--- src/rtl/fetch_halt_sequencer.sv ---
// ----------------------------------------------------------------------------
// fetch_halt_sequencer
//
// Program-counter / fetch sequencer for the single-cycle core. It drives the
// byte address into the 128x16 instruction RAM. The RAM returns the word in
// the same cycle. The sequencer gates datapath commit with EXEC, stops on the
// HALT opcode, restarts on a RESUME rising edge, and single-steps on STEP
// rising edges while in step mode.
//
// Ports
//   CLK        in   1   clock, all state on rising edge
//   RESET      in   1   asynchronous active-low reset
//   INSTR      in   16  IRAM read data for ADDR (same cycle)
//   STEP_MODE  in   1   1 = pause after every retired instruction
//   RESUME     in   1   level; rising edge restarts from HALTED
//   STEP       in   1   level; rising edge runs one instruction from PAUSED
//   BR_TAKEN   in   1   branch/jump taken this cycle
//   BR_TARGET  in   8   byte target address (bit 0 ignored)
//   ADDR       out  8   IRAM byte address (= PC)
//   EXEC       out  1   datapath may commit INSTR this cycle
//   HALTED     out  1   sequencer is in the HALTED state
//   RETIRED    out  16  saturating count of committed instructions
// ----------------------------------------------------------------------------
module fetch_halt_sequencer #(
    parameter logic [15:0] HALT_OP     = 16'h0001,
    parameter logic [7:0]  RESET_PC    = 8'h00,
    parameter int          BOOT_CYCLES = 2
) (
    input  logic        CLK,
    input  logic        RESET,
    input  logic [15:0] INSTR,
    input  logic        STEP_MODE,
    input  logic        RESUME,
    input  logic        STEP,
    input  logic        BR_TAKEN,
    input  logic [7:0]  BR_TARGET,
    output logic [7:0]  ADDR,
    output logic        EXEC,
    output logic        HALTED,
    output logic [15:0] RETIRED
);

    typedef enum logic [1:0] {
        ST_BOOT   = 2'd0,
        ST_RUN    = 2'd1,
        ST_HALTED = 2'd2,
        ST_PAUSED = 2'd3
    } state_t;

    localparam logic [3:0] BOOT_LAST = 4'(BOOT_CYCLES - 1);

    state_t      state_reg;
    logic [7:0]  pc_reg;
    logic [3:0]  boot_cnt_reg;
    logic [15:0] retired_reg;
    logic        resume_q_reg;
    logic        step_q_reg;

    logic        rise_resume;
    logic        rise_step;
    logic        is_halt;
    logic [7:0]  pc_next;

    assign rise_resume = RESUME & ~resume_q_reg;
    assign rise_step   = STEP & ~step_q_reg;
    assign is_halt     = (INSTR == HALT_OP);

    // Branch targets are word aligned; the low bit from the branch unit is dropped.
    assign pc_next = BR_TAKEN ? (BR_TARGET & 8'hFE) : (pc_reg + 8'd2);

    // EXEC depends on the current fetch word, so a HALT never commits and
    // never lets a same-cycle branch through.
    assign EXEC    = (state_reg == ST_RUN) && !is_halt;
    assign ADDR    = pc_reg;
    assign HALTED  = (state_reg == ST_HALTED);
    assign RETIRED = retired_reg;

    always_ff @(posedge CLK or negedge RESET) begin
        if (!RESET) begin
            state_reg    <= ST_BOOT;
            pc_reg       <= RESET_PC;
            boot_cnt_reg <= 4'd0;
            retired_reg  <= 16'd0;
            resume_q_reg <= 1'b0;
            step_q_reg   <= 1'b0;
        end else begin
            // Edge-detect history is tracked in every state so that a level
            // held across a state change never produces a late edge.
            resume_q_reg <= RESUME;
            step_q_reg   <= STEP;

            case (state_reg)
                ST_BOOT: begin
                    boot_cnt_reg <= boot_cnt_reg + 4'd1;
                    if (boot_cnt_reg == BOOT_LAST) begin
                        state_reg <= ST_RUN;
                    end
                end

                ST_RUN: begin
                    if (is_halt) begin
                        // PC stays on the HALT word so a resume can skip it.
                        state_reg <= ST_HALTED;
                    end else begin
                        pc_reg <= pc_next;
                        if (retired_reg != 16'hFFFF) begin
                            retired_reg <= retired_reg + 16'd1;
                        end
                        state_reg <= STEP_MODE ? ST_PAUSED : ST_RUN;
                    end
                end

                ST_HALTED: begin
                    if (rise_resume) begin
                        pc_reg    <= pc_reg + 8'd2;
                        state_reg <= ST_RUN;
                    end
                end

                ST_PAUSED: begin
                    if (rise_step) begin
                        state_reg <= ST_RUN;
                    end
                end

                default: begin
                    state_reg <= ST_BOOT;
                end
            endcase
        end
    end

endmodule

--- config.mk ---
export PLATFORM = ihp-sg13g2
export DESIGN_NAME = fetch_halt_sequencer
export DESIGN_NICKNAME = d
export VERILOG_FILES = /design/src/rtl/fetch_halt_sequencer.sv
export SDC_FILE = /design/constraint.sdc
export NUM_CORES = 1
export LEC_CHECK = 0
export BUFFER_PORTS_ARGS = -buffer_cell sg13g2_buf_2
export CAP_MARGIN = 10
export CORE_MARGIN = 25
export CORE_UTILIZATION = 39
export CTS_BUF_LIST = sg13g2_buf_4
export DETAILED_ROUTE_END_ITERATION = 8
export PLACE_DENSITY = 0.66
export SLEW_MARGIN = 20
export SYNTH_ARGS = -nofsm -noshare
export SYNTH_HDL_FRONTEND = slang
export SYNTH_SLANG_ARGS = --single-unit
--- constraint.sdc ---
create_clock -name CLK -period 1 [get_ports CLK]
set_input_delay 0.15 -clock CLK [delete_from_list [all_inputs] [get_ports CLK]]
set_output_delay 0.15 -clock CLK [all_outputs]
set_load 0.05 [all_outputs]
==> metrics.csv, run 1 <==
metric;value;unit
# fillers;434;
max_cap viols;0;
core outline area;7680;sq um
r2r startpoint;state_reg[1];
Leakage;235;nW
DRC;0;
maximum vdd drop;0.00852;V
crit path DAT;0.91;ns
WL Metal2;4140;um
cells after synthesis;184;
number of synthesis warnings;1;
post-synth top area cell;dfrbpq_1;
most frequent cells in the layout;buf_2 (62), buf_1 (39), inv_1 (18), o21ai_1 (18), dfrbpq_1 (16);
CTS HTree Levels;3;
CP max stage delay;0.18;ns
vias in the first global route;1690;
grt Metal4 use;0;
Netlist cell types;32;
Crit path top cell by count;buf_16;
syn_area_per_cell;16.7;sq um
CTS Root Cell;buf_4;
drt first pass iters;4;
GRT overflow;0;
Slew Limit Fails;0;
delay-heaviest family, CP;buffers and inverters;
Cell Area, Synth;3080;sq um
GR peak layer;Metal2;
critical path peak fanout;4;
status;finished, violations left;
routed wl Metal4;187;um
Worst Hold Launch;RESUME;
failing checks;negative setup slack;
initial antenna violation count;0;
R2R Path End;RETIRED[14];
total track usage;0.0505;
Reg clk slew, reported paths;0.04;ns
Synth top area share;0.494;
diode count;0;
die area;19300;sq um
die width;139;um
initial core utilization;0.401;
tapcell count;0;
WL final;7190;um
Worst Hold Class;input pin to register;
Worst path slowest cell;dfrbpq_1;
Yosys reg bits;31;
dpl cells;278;
CTS tree;built;
Hold Vio Cnt, Final;0;
Routed WL per cell;23.8;um
Worst R2R Setup Slack;-0.05;ns
largest net degree at the start of global routing;9;
clock sinks;31;
hold path cells;1;
first-pass GRT wire length;10900;um
worst setup margin;-0.0563;ns
DR WL Metal3;2870;um
share of the yosys chip area belonging to registers;0.494;
DR iter-0 viols;133;
final cell count without fillers;302;
power density cells;986;nW/um^2
share of layout cells above drive strength 1;0.397;
Rel. slew slack;0.931;
Nets;328;
final RePlAce weighted congestion;0.564;
max reg flops;16;
Layout area overhead;40.2;%
Clock Skew;0.00706;ns
Top FF cell, synth;dfrbpq_1;
Via Count;1651;
fin util;0.562;
I/O pins;56;
max-fanout violation count;0;
Worst setup EP type;output port;
top cells by area, synth;dfrbpq_1 (49%), o21ai_1 (5.3%), xor2_1 (4.2%);
Setup Viol. Count Final;13;
CTS buffer count;9;
Detail Route Antenna Nets;0;
Final Critical Period;1.06;ns
CP Data Required Time;0.85;ns
die height;139;um
Metal3 usage;0.0739;
Final HPWL DP;5390;um
WS Path Type;register to output port;
Clock Path Buffers;2;
RSZ-0062 raised after global routing;yes;
FMAX;947;MHz
Rows;23;
worst reg-to-reg path cell count;7;
Skew-Pair Late Insertion Delay;0.22;ns
# port buffers;53;
fraction of the cycle the final worst path needs;1.06;
CP bufs+invs;4;
post-DR vias/cell;5.47;
Syn Nets;214;
Hold Path Sink;resume_q_reg;
GR Layer Usage Metal2;0.135;
crit path cell chain;nand2b_1, buf_1, a21o_2, inv_8, buf_16, buf_16;
dpl ws;-0.134;ns
commonest non-fill, non-tap cell in the layout;buf_2;
Setup crit start kind;register;
Worst-Margin Slew;0.173;ns
## per-stage QoR
stage / area (sq um) / total power [mW] / TNS [ns] / hold WS (ns)
3_5_place_dp: 3870 / 3.48 / -2.71 / 0.253
6_report: 4310 / 4.25 / -0.350 / 0.0239
5_1_grt: 4310 / 4.47 / -1.80 / 0.000449
2_1_floorplan: 3110 / 3.00 / -0.986 / 0.182
3_3_place_gp: 3870 / 3.46 / -2.37 / 0.251
4_1_cts: 4240 / 4.26 / -0.527 / 0.0182
## cells by family after synthesis
group / Yosys count / synth area share
AND/OR/NAND/NOR: 82 / 0.250
AO/OA/AOI/OAI: 31 / 0.0990
flip-flops: 31 / 0.494
buffers and inverters: 21 / 0.0655
XOR/XNOR: 14 / 0.0660
multiplexers: 4 / 0.0236
other: 1 / 0.00236
## routing by layer
layer | share of wire | vias to the layer above
Metal5 | 0 | -
Metal4 | 0.026 | 0
Metal3 | 0.40 | 43
Metal2 | 0.58 | 717
Metal1 | - | 891
## cells in the mapped netlist, types with 2 or more instances
cell type and n:
inv_1 12, nand2b_1 7, o21ai_1 18, buf_1 3, and4_1 3, xnor2_1 5
nor2_1 12, a21oi_1 3, nand4_1 9, nand3_1 12, nor4_2 2, and2_1 5
nor2b_1 2, buf_2 3, mux2_1 4, nor4_1 4, xor2_1 9, nand2_1 16
or2_1 2, nor3_1 4, dfrbpq_1 31, a22oi_1 8
## how the worst max path moves through the flow
stage / start / end / slack (ns) / depth (start not counted)
after floorplan: RETIRED[8] / RETIRED[1] / -0.10 / 6
after global placement: INSTR[10] / RETIRED[2] / -0.12 / 7
after detailed placement: INSTR[9] / RETIRED[6] / -0.13 / 7
after CTS: state_reg[1] / EXEC / -0.07 / 6
after global routing: state_reg[1] / EXEC / -0.12 / 6
final: state_reg[1] / EXEC / -0.06 / 6
## where the power goes
| part | switching, mW | internal [mW] | total, mW |
|---|---|---|---|
| Clock | 0.311 | 0.347 | 0.658 |
| Sequential | 0.0899 | 2.04 | 2.13 |
| Combinational | 0.929 | 0.535 | 1.46 |
| Total | 1.33 | 2.92 | 4.25 |
## final cells by class
class / instances / area, sq um / share of cell area
multi-input cells: 131 / 1440 / 0.335
tie cells: 1 / 7.26 / 0.00168
repair buffers: 111 / 1070 / 0.248
clock inverters: 6 / 32.7 / 0.00757
inverters: 13 / 83.5 / 0.0193
clock buffers: 9 / 131 / 0.0303
flip-flops and latches: 31 / 1550 / 0.358
## repair_timing
action	in CTS	in global routing
setup buffers	7	2
pin swaps	5	13
hold buffers	0	0
setup endpoints to repair	19	25
gates resized for setup	22	12
No activity file was read; power rests on OpenSTA's default activity.
==> run 2: changes to the inputs <==
Settings changed: CTS_BUF_LIST sg13g2_buf_4 to sg13g2_buf_2.
==> run 2 against run 1 <==
Net effect:
- the run still ends with negative setup slack unresolved
- critical path depth rose by 1
- power decreased by 3.4%
- sequential share of layout area rose by 0.29 points
- clock-buffer cell count grew 5
- largest cell class unchanged
==> metrics.csv, run 2 (same netlist as run 1, synthesis figures left out) <==
metric;value;unit
status;finished, violations left;
failing checks;negative setup slack;
core outline area;7680;sq um
max_cap viols;0;
CTS Root Cell;buf_2;
first-pass GRT wire length;10800;um
vias in the first global route;1713;
diode count;0;
worst setup margin;-0.0875;ns
RSZ-0062 raised after global routing;yes;
initial core utilization;0.401;
CP bufs+invs;3;
max reg flops;16;
I/O pins;56;
Layout area overhead;39.1;%
CTS tree;built;
crit path cell chain;nand2b_1, buf_1, a21o_2, inv_8, buf_2, nand4_1, mux2_1;
Setup Viol. Count Final;18;
Worst setup EP type;register;
total power;4.11;mW
die area;19300;sq um
Nets;331;
crit path DAT;1.21;ns
Setup crit start kind;register;
Detail Route Antenna Nets;0;
die width;139;um
DR iter-0 viols;134;
Via Count;1655;
DRC;0;
delay-heaviest family, CP;simple AND/OR/NAND/NOR gates;
share of layout cells above drive strength 1;0.384;
drt first pass iters;4;
CP max stage delay;0.19;ns
Worst Hold Class;input pin to register;
Final HPWL DP;5390;um
die height;139;um
Slew Limit Fails;0;
setup TNS;-0.799;ns
GRT overflow;0;
Routed WL per cell;23.1;um
initial antenna violation count;0;
power density cells;959;nW/um^2
final RePlAce weighted congestion;0.564;
post-DR vias/cell;5.43;
maximum vdd drop;0.00825;V
Clock Skew;0.0132;ns
total track usage;0.0498;
r2r startpoint;state_reg[1];
Worst-Margin Slew;0.178;ns
WS Path Type;register to register;
fraction of the cycle the final worst path needs;1.09;
crit path from;state_reg[1];
dpl ws;-0.134;ns
Worst Hold Launch;BR_TARGET[3];
CP Data Required Time;1.12;ns
# port buffers;53;
commonest non-fill, non-tap cell in the layout;buf_2;
most frequent cells in the layout;buf_2 (74), buf_1 (43), o21ai_1 (18);
tapcell count;0;
WL final;7040;um
Rel. slew slack;0.929;
CTS buffer count;9;
CTS HTree Levels;3;
Leakage;235;nW
Skew-Pair Late Insertion Delay;0.24;ns
Clock Path Buffers;2;
Worst path slowest cell;dfrbpq_1;
clock sinks;31;
critical path peak fanout;5;
largest net degree at the start of global routing;9;
Reg clk slew, reported paths;0.06;ns
Hold Vio Cnt, Final;0;
Rows;23;
Min Hold Slack;0.116;ns
FMAX;920;MHz
Final Critical Period;1.09;ns
max-fanout violation count;0;
==> run 2: cell type report <==
| type | instances | area, sq um |
|---|---|---|
| fillers | 448 | 3400 |
| flip-flops and latches | 31 | 1550 |
| multi-input cells | 131 | 1410 |
| repair buffers | 114 | 1100 |
| clock buffers | 14 | 127 |
| inverters | 13 | 83.5 |
| tie cells | 1 | 7.26 |
| clock inverters | 1 | 5.44 |
==> run 2: report_power, final <==
group | switching, mW | internal, mW
Combinational | 0.919 | 0.501
Clock | 0.295 | 0.274
Sequential | 0.0834 | 2.03
Total | 1.30 | 2.81
==> run 2: timing repair <==
action                     CTS  global route
pin swaps                    8             9
resized for setup           20             5
setup endpoints to repair   20            25
hold buffers                 2             0
hold endpoints to repair     2             0
setup buffers                8             2
==> run 2: routing by layer <==
| metal | vias to the layer above | wire length, um | global-route usage |
|---|---|---|---|
| Metal4 | 0 | 175 | 0 |
| Metal1 | 895 | - | - |
| Metal2 | 721 | 4020 | 0.131 |
| Metal3 | 39 | 2840 | 0.0752 |
| Metal5 | - | 0 | 0 |
==> run 2: worst reg2reg max path: cells and delay by family, from the launching register on <==
family                 cells  stage delay (ns)
AND/OR/NAND/NOR            2             0.23
buffers and inverters      3             0.21
flip-flops                 1             0.19
multiplexers               1             0.17
AO/OA/AOI/OAI              1             0.16
==> run 2: stage by stage <==
| step | utilization | instances | cell area (sq um) |
|---|---|---|---|
| floorplan | - | 184 | 3110 |
| global placement | 0.504 | 278 | 3870 |
| global route | 0.557 | 305 | 4280 |
| finish | 0.557 | 305 | 4280 |
| CTS | 0.552 | 303 | 4240 |
| detailed placement | 0.504 | 278 | 3870 |
==> run 2: worst paths after layout <==
path                       depth (start not counted)         endpoint  slack, ns
max                                                7       RETIRED[5]      -0.09
min                                                3          ADDR[3]       0.12
max reg2reg                                        7       RETIRED[5]      -0.09
min reg2reg                                        1  boot_cnt_reg[3]       0.30
max in group asynchronous                          2       RETIRED[5]       0.63
min in group asynchronous                          1          ADDR[3]       0.16
==> run 3: changes to the inputs <==
Settings changed: SKIP_LAST_GASP set to 1.
==> run 3 against run 2 <==
Net effect:
- the run still ends with negative setup slack unresolved
- setup slack stayed put
- routed wire length stayed put
- non-clock buffer count unchanged
- cell count is the same
- power did not move
- critical path depth unchanged
- register-to-register slack about the same
==> metrics.csv, run 3 (same netlist as run 1, synthesis figures left out) <==
metric;value;unit
status;finished, violations left;
failing checks;negative setup slack;
vias in the first global route;1707;
worst setup margin;-0.0875;ns
clock sinks;31;
max_cap viols;0;
Via Count;1655;
share of layout cells above drive strength 1;0.384;
Worst Hold Launch;BR_TARGET[3];
CTS Root Cell;buf_2;
Clock Skew;0.0132;ns
Final Critical Period;1.09;ns
diode count;0;
initial antenna violation count;0;
die height;139;um
CTS tree;built;
DRC;0;
WL final;7040;um
largest net degree at the start of global routing;9;
Leakage;235;nW
# fillers;448;
worst reg-to-reg path cell count;7;
power density cells;959;nW/um^2
Rows;23;
commonest non-fill, non-tap cell in the layout;buf_2;
GRT overflow;0;
hold path cells;3;
Layout area overhead;39.1;%
Hold Path Sink;ADDR[3];
Reg clk slew, reported paths;0.06;ns
Worst-Margin Slew;0.178;ns
final RePlAce weighted congestion;0.564;
maximum vdd drop;0.00825;V
# port buffers;53;
Nets;331;
Final HPWL DP;5390;um
Worst R2R Setup Slack;-0.09;ns
Slew Limit Fails;0;
fraction of the cycle the final worst path needs;1.09;
WS Path Type;register to register;
max-fanout violation count;0;
die area;19300;sq um
RSZ-0062 raised after global routing;yes;
die width;139;um
Detail Route Antenna Nets;0;
tapcell count;0;
Skew-Pair Late Insertion Delay;0.24;ns
core outline area;7680;sq um
Setup Viol. Count Final;18;
I/O pins;56;
critical path peak fanout;5;
DR iter-0 viols;134;
R2R Path End;RETIRED[5];
Clock Path Buffers;2;
Setup crit start kind;register;
CTS HTree Levels;3;
drt first pass iters;4;
Worst setup EP type;register;
Hold Vio Cnt, Final;0;
CTS buffer count;9;
Worst Hold Class;input pin to register;
max reg flops;16;
final cell count without fillers;305;
initial core utilization;0.401;
Rel. slew slack;0.929;
total track usage;0.0498;
crit path DAT;1.21;ns
dpl cells;278;
setup TNS;-0.799;ns
most frequent cells in the layout;buf_2 (74), buf_1 (43), o21ai_1 (18);
post-DR vias/cell;5.43;
FMAX;920;MHz
CP Data Required Time;1.12;ns
r2r startpoint;state_reg[1];
Routed WL per cell;23.1;um
first-pass GRT wire length;10800;um
## run 3: cell counts in the layout (fill, tap and decap cells not counted)
Identical to the previous run, type by type.
## run 3: timing repair
item | CTS | global route
gates resized for setup | 20 | 5
hold buffers | 2 | 0
setup buffers | 8 | 2
endpoints found under the setup margin | 20 | 25
hold endpoints to repair | 2 | 0
pin swaps | 7 | 10
## run 3: worst max-delay path, cell delays in order (launching register included)
cell and delay [ns]:
dfrbpq_1 0.19, nand2b_1 0.09, buf_1 0.07, a21o_2 0.16, inv_8 0.04, buf_2 0.10
nand4_1 0.14, mux2_1 0.17
## run 3: worst max-delay path by stage
stage                             from          to  slack (ns)
final                     state_reg[1]  RETIRED[5]       -0.09
after global routing      state_reg[1]  RETIRED[6]       -0.17
after CTS                 state_reg[1]        EXEC       -0.11
after detailed placement      INSTR[9]  RETIRED[6]       -0.13
after global placement       INSTR[10]  RETIRED[2]       -0.12
after floorplan             RETIRED[8]  RETIRED[1]       -0.10
## run 3: cell type report
cell class | count | area (sq um) | share of cell area
clock buffer | 14 | 127 | 0.0297
timing repair buffer | 114 | 1100 | 0.257
tie | 1 | 7.26 | 0.00170
multi-input combinational | 131 | 1410 | 0.330
clock inverter | 1 | 5.44 | 0.00127
inverter | 13 | 83.5 | 0.0195
sequential | 31 | 1550 | 0.361
## run 3: metal layers
layer | up-vias | routed length [um] | track usage
Metal4 | 0 | 175 | 0
Metal1 | 895 | - | -
Metal3 | 39 | 2840 | 0.0750
Metal2 | 721 | 4020 | 0.131
Metal5 | - | 0 | 0
## run 3: metrics by stage
| step | hold slack [ns] | power [mW] | setup slack, ns | instance area, sq um | util |
|---|---|---|---|---|---|
| 3_5_place_dp | 0.253 | 3.48 | -0.134 | 3870 | 0.504 |
| 2_1_floorplan | 0.182 | 3.00 | -0.102 | 3110 | - |
| 6_report | 0.116 | 4.11 | -0.0875 | 4280 | 0.557 |
| 3_3_place_gp | 0.251 | 3.46 | -0.121 | 3870 | 0.504 |
| 4_1_cts | 0.104 | 4.13 | -0.109 | 4240 | 0.552 |
| 5_1_grt | 0.0913 | 4.32 | -0.167 | 4280 | 0.557 |
## run 3: where the power goes
part | internal (mW) | total [mW] | switching (mW)
combinational | 0.501 | 1.42 | 0.919
sequential | 2.03 | 2.12 | 0.0834
clock | 0.274 | 0.569 | 0.295
total | 2.81 | 4.11 | 1.30
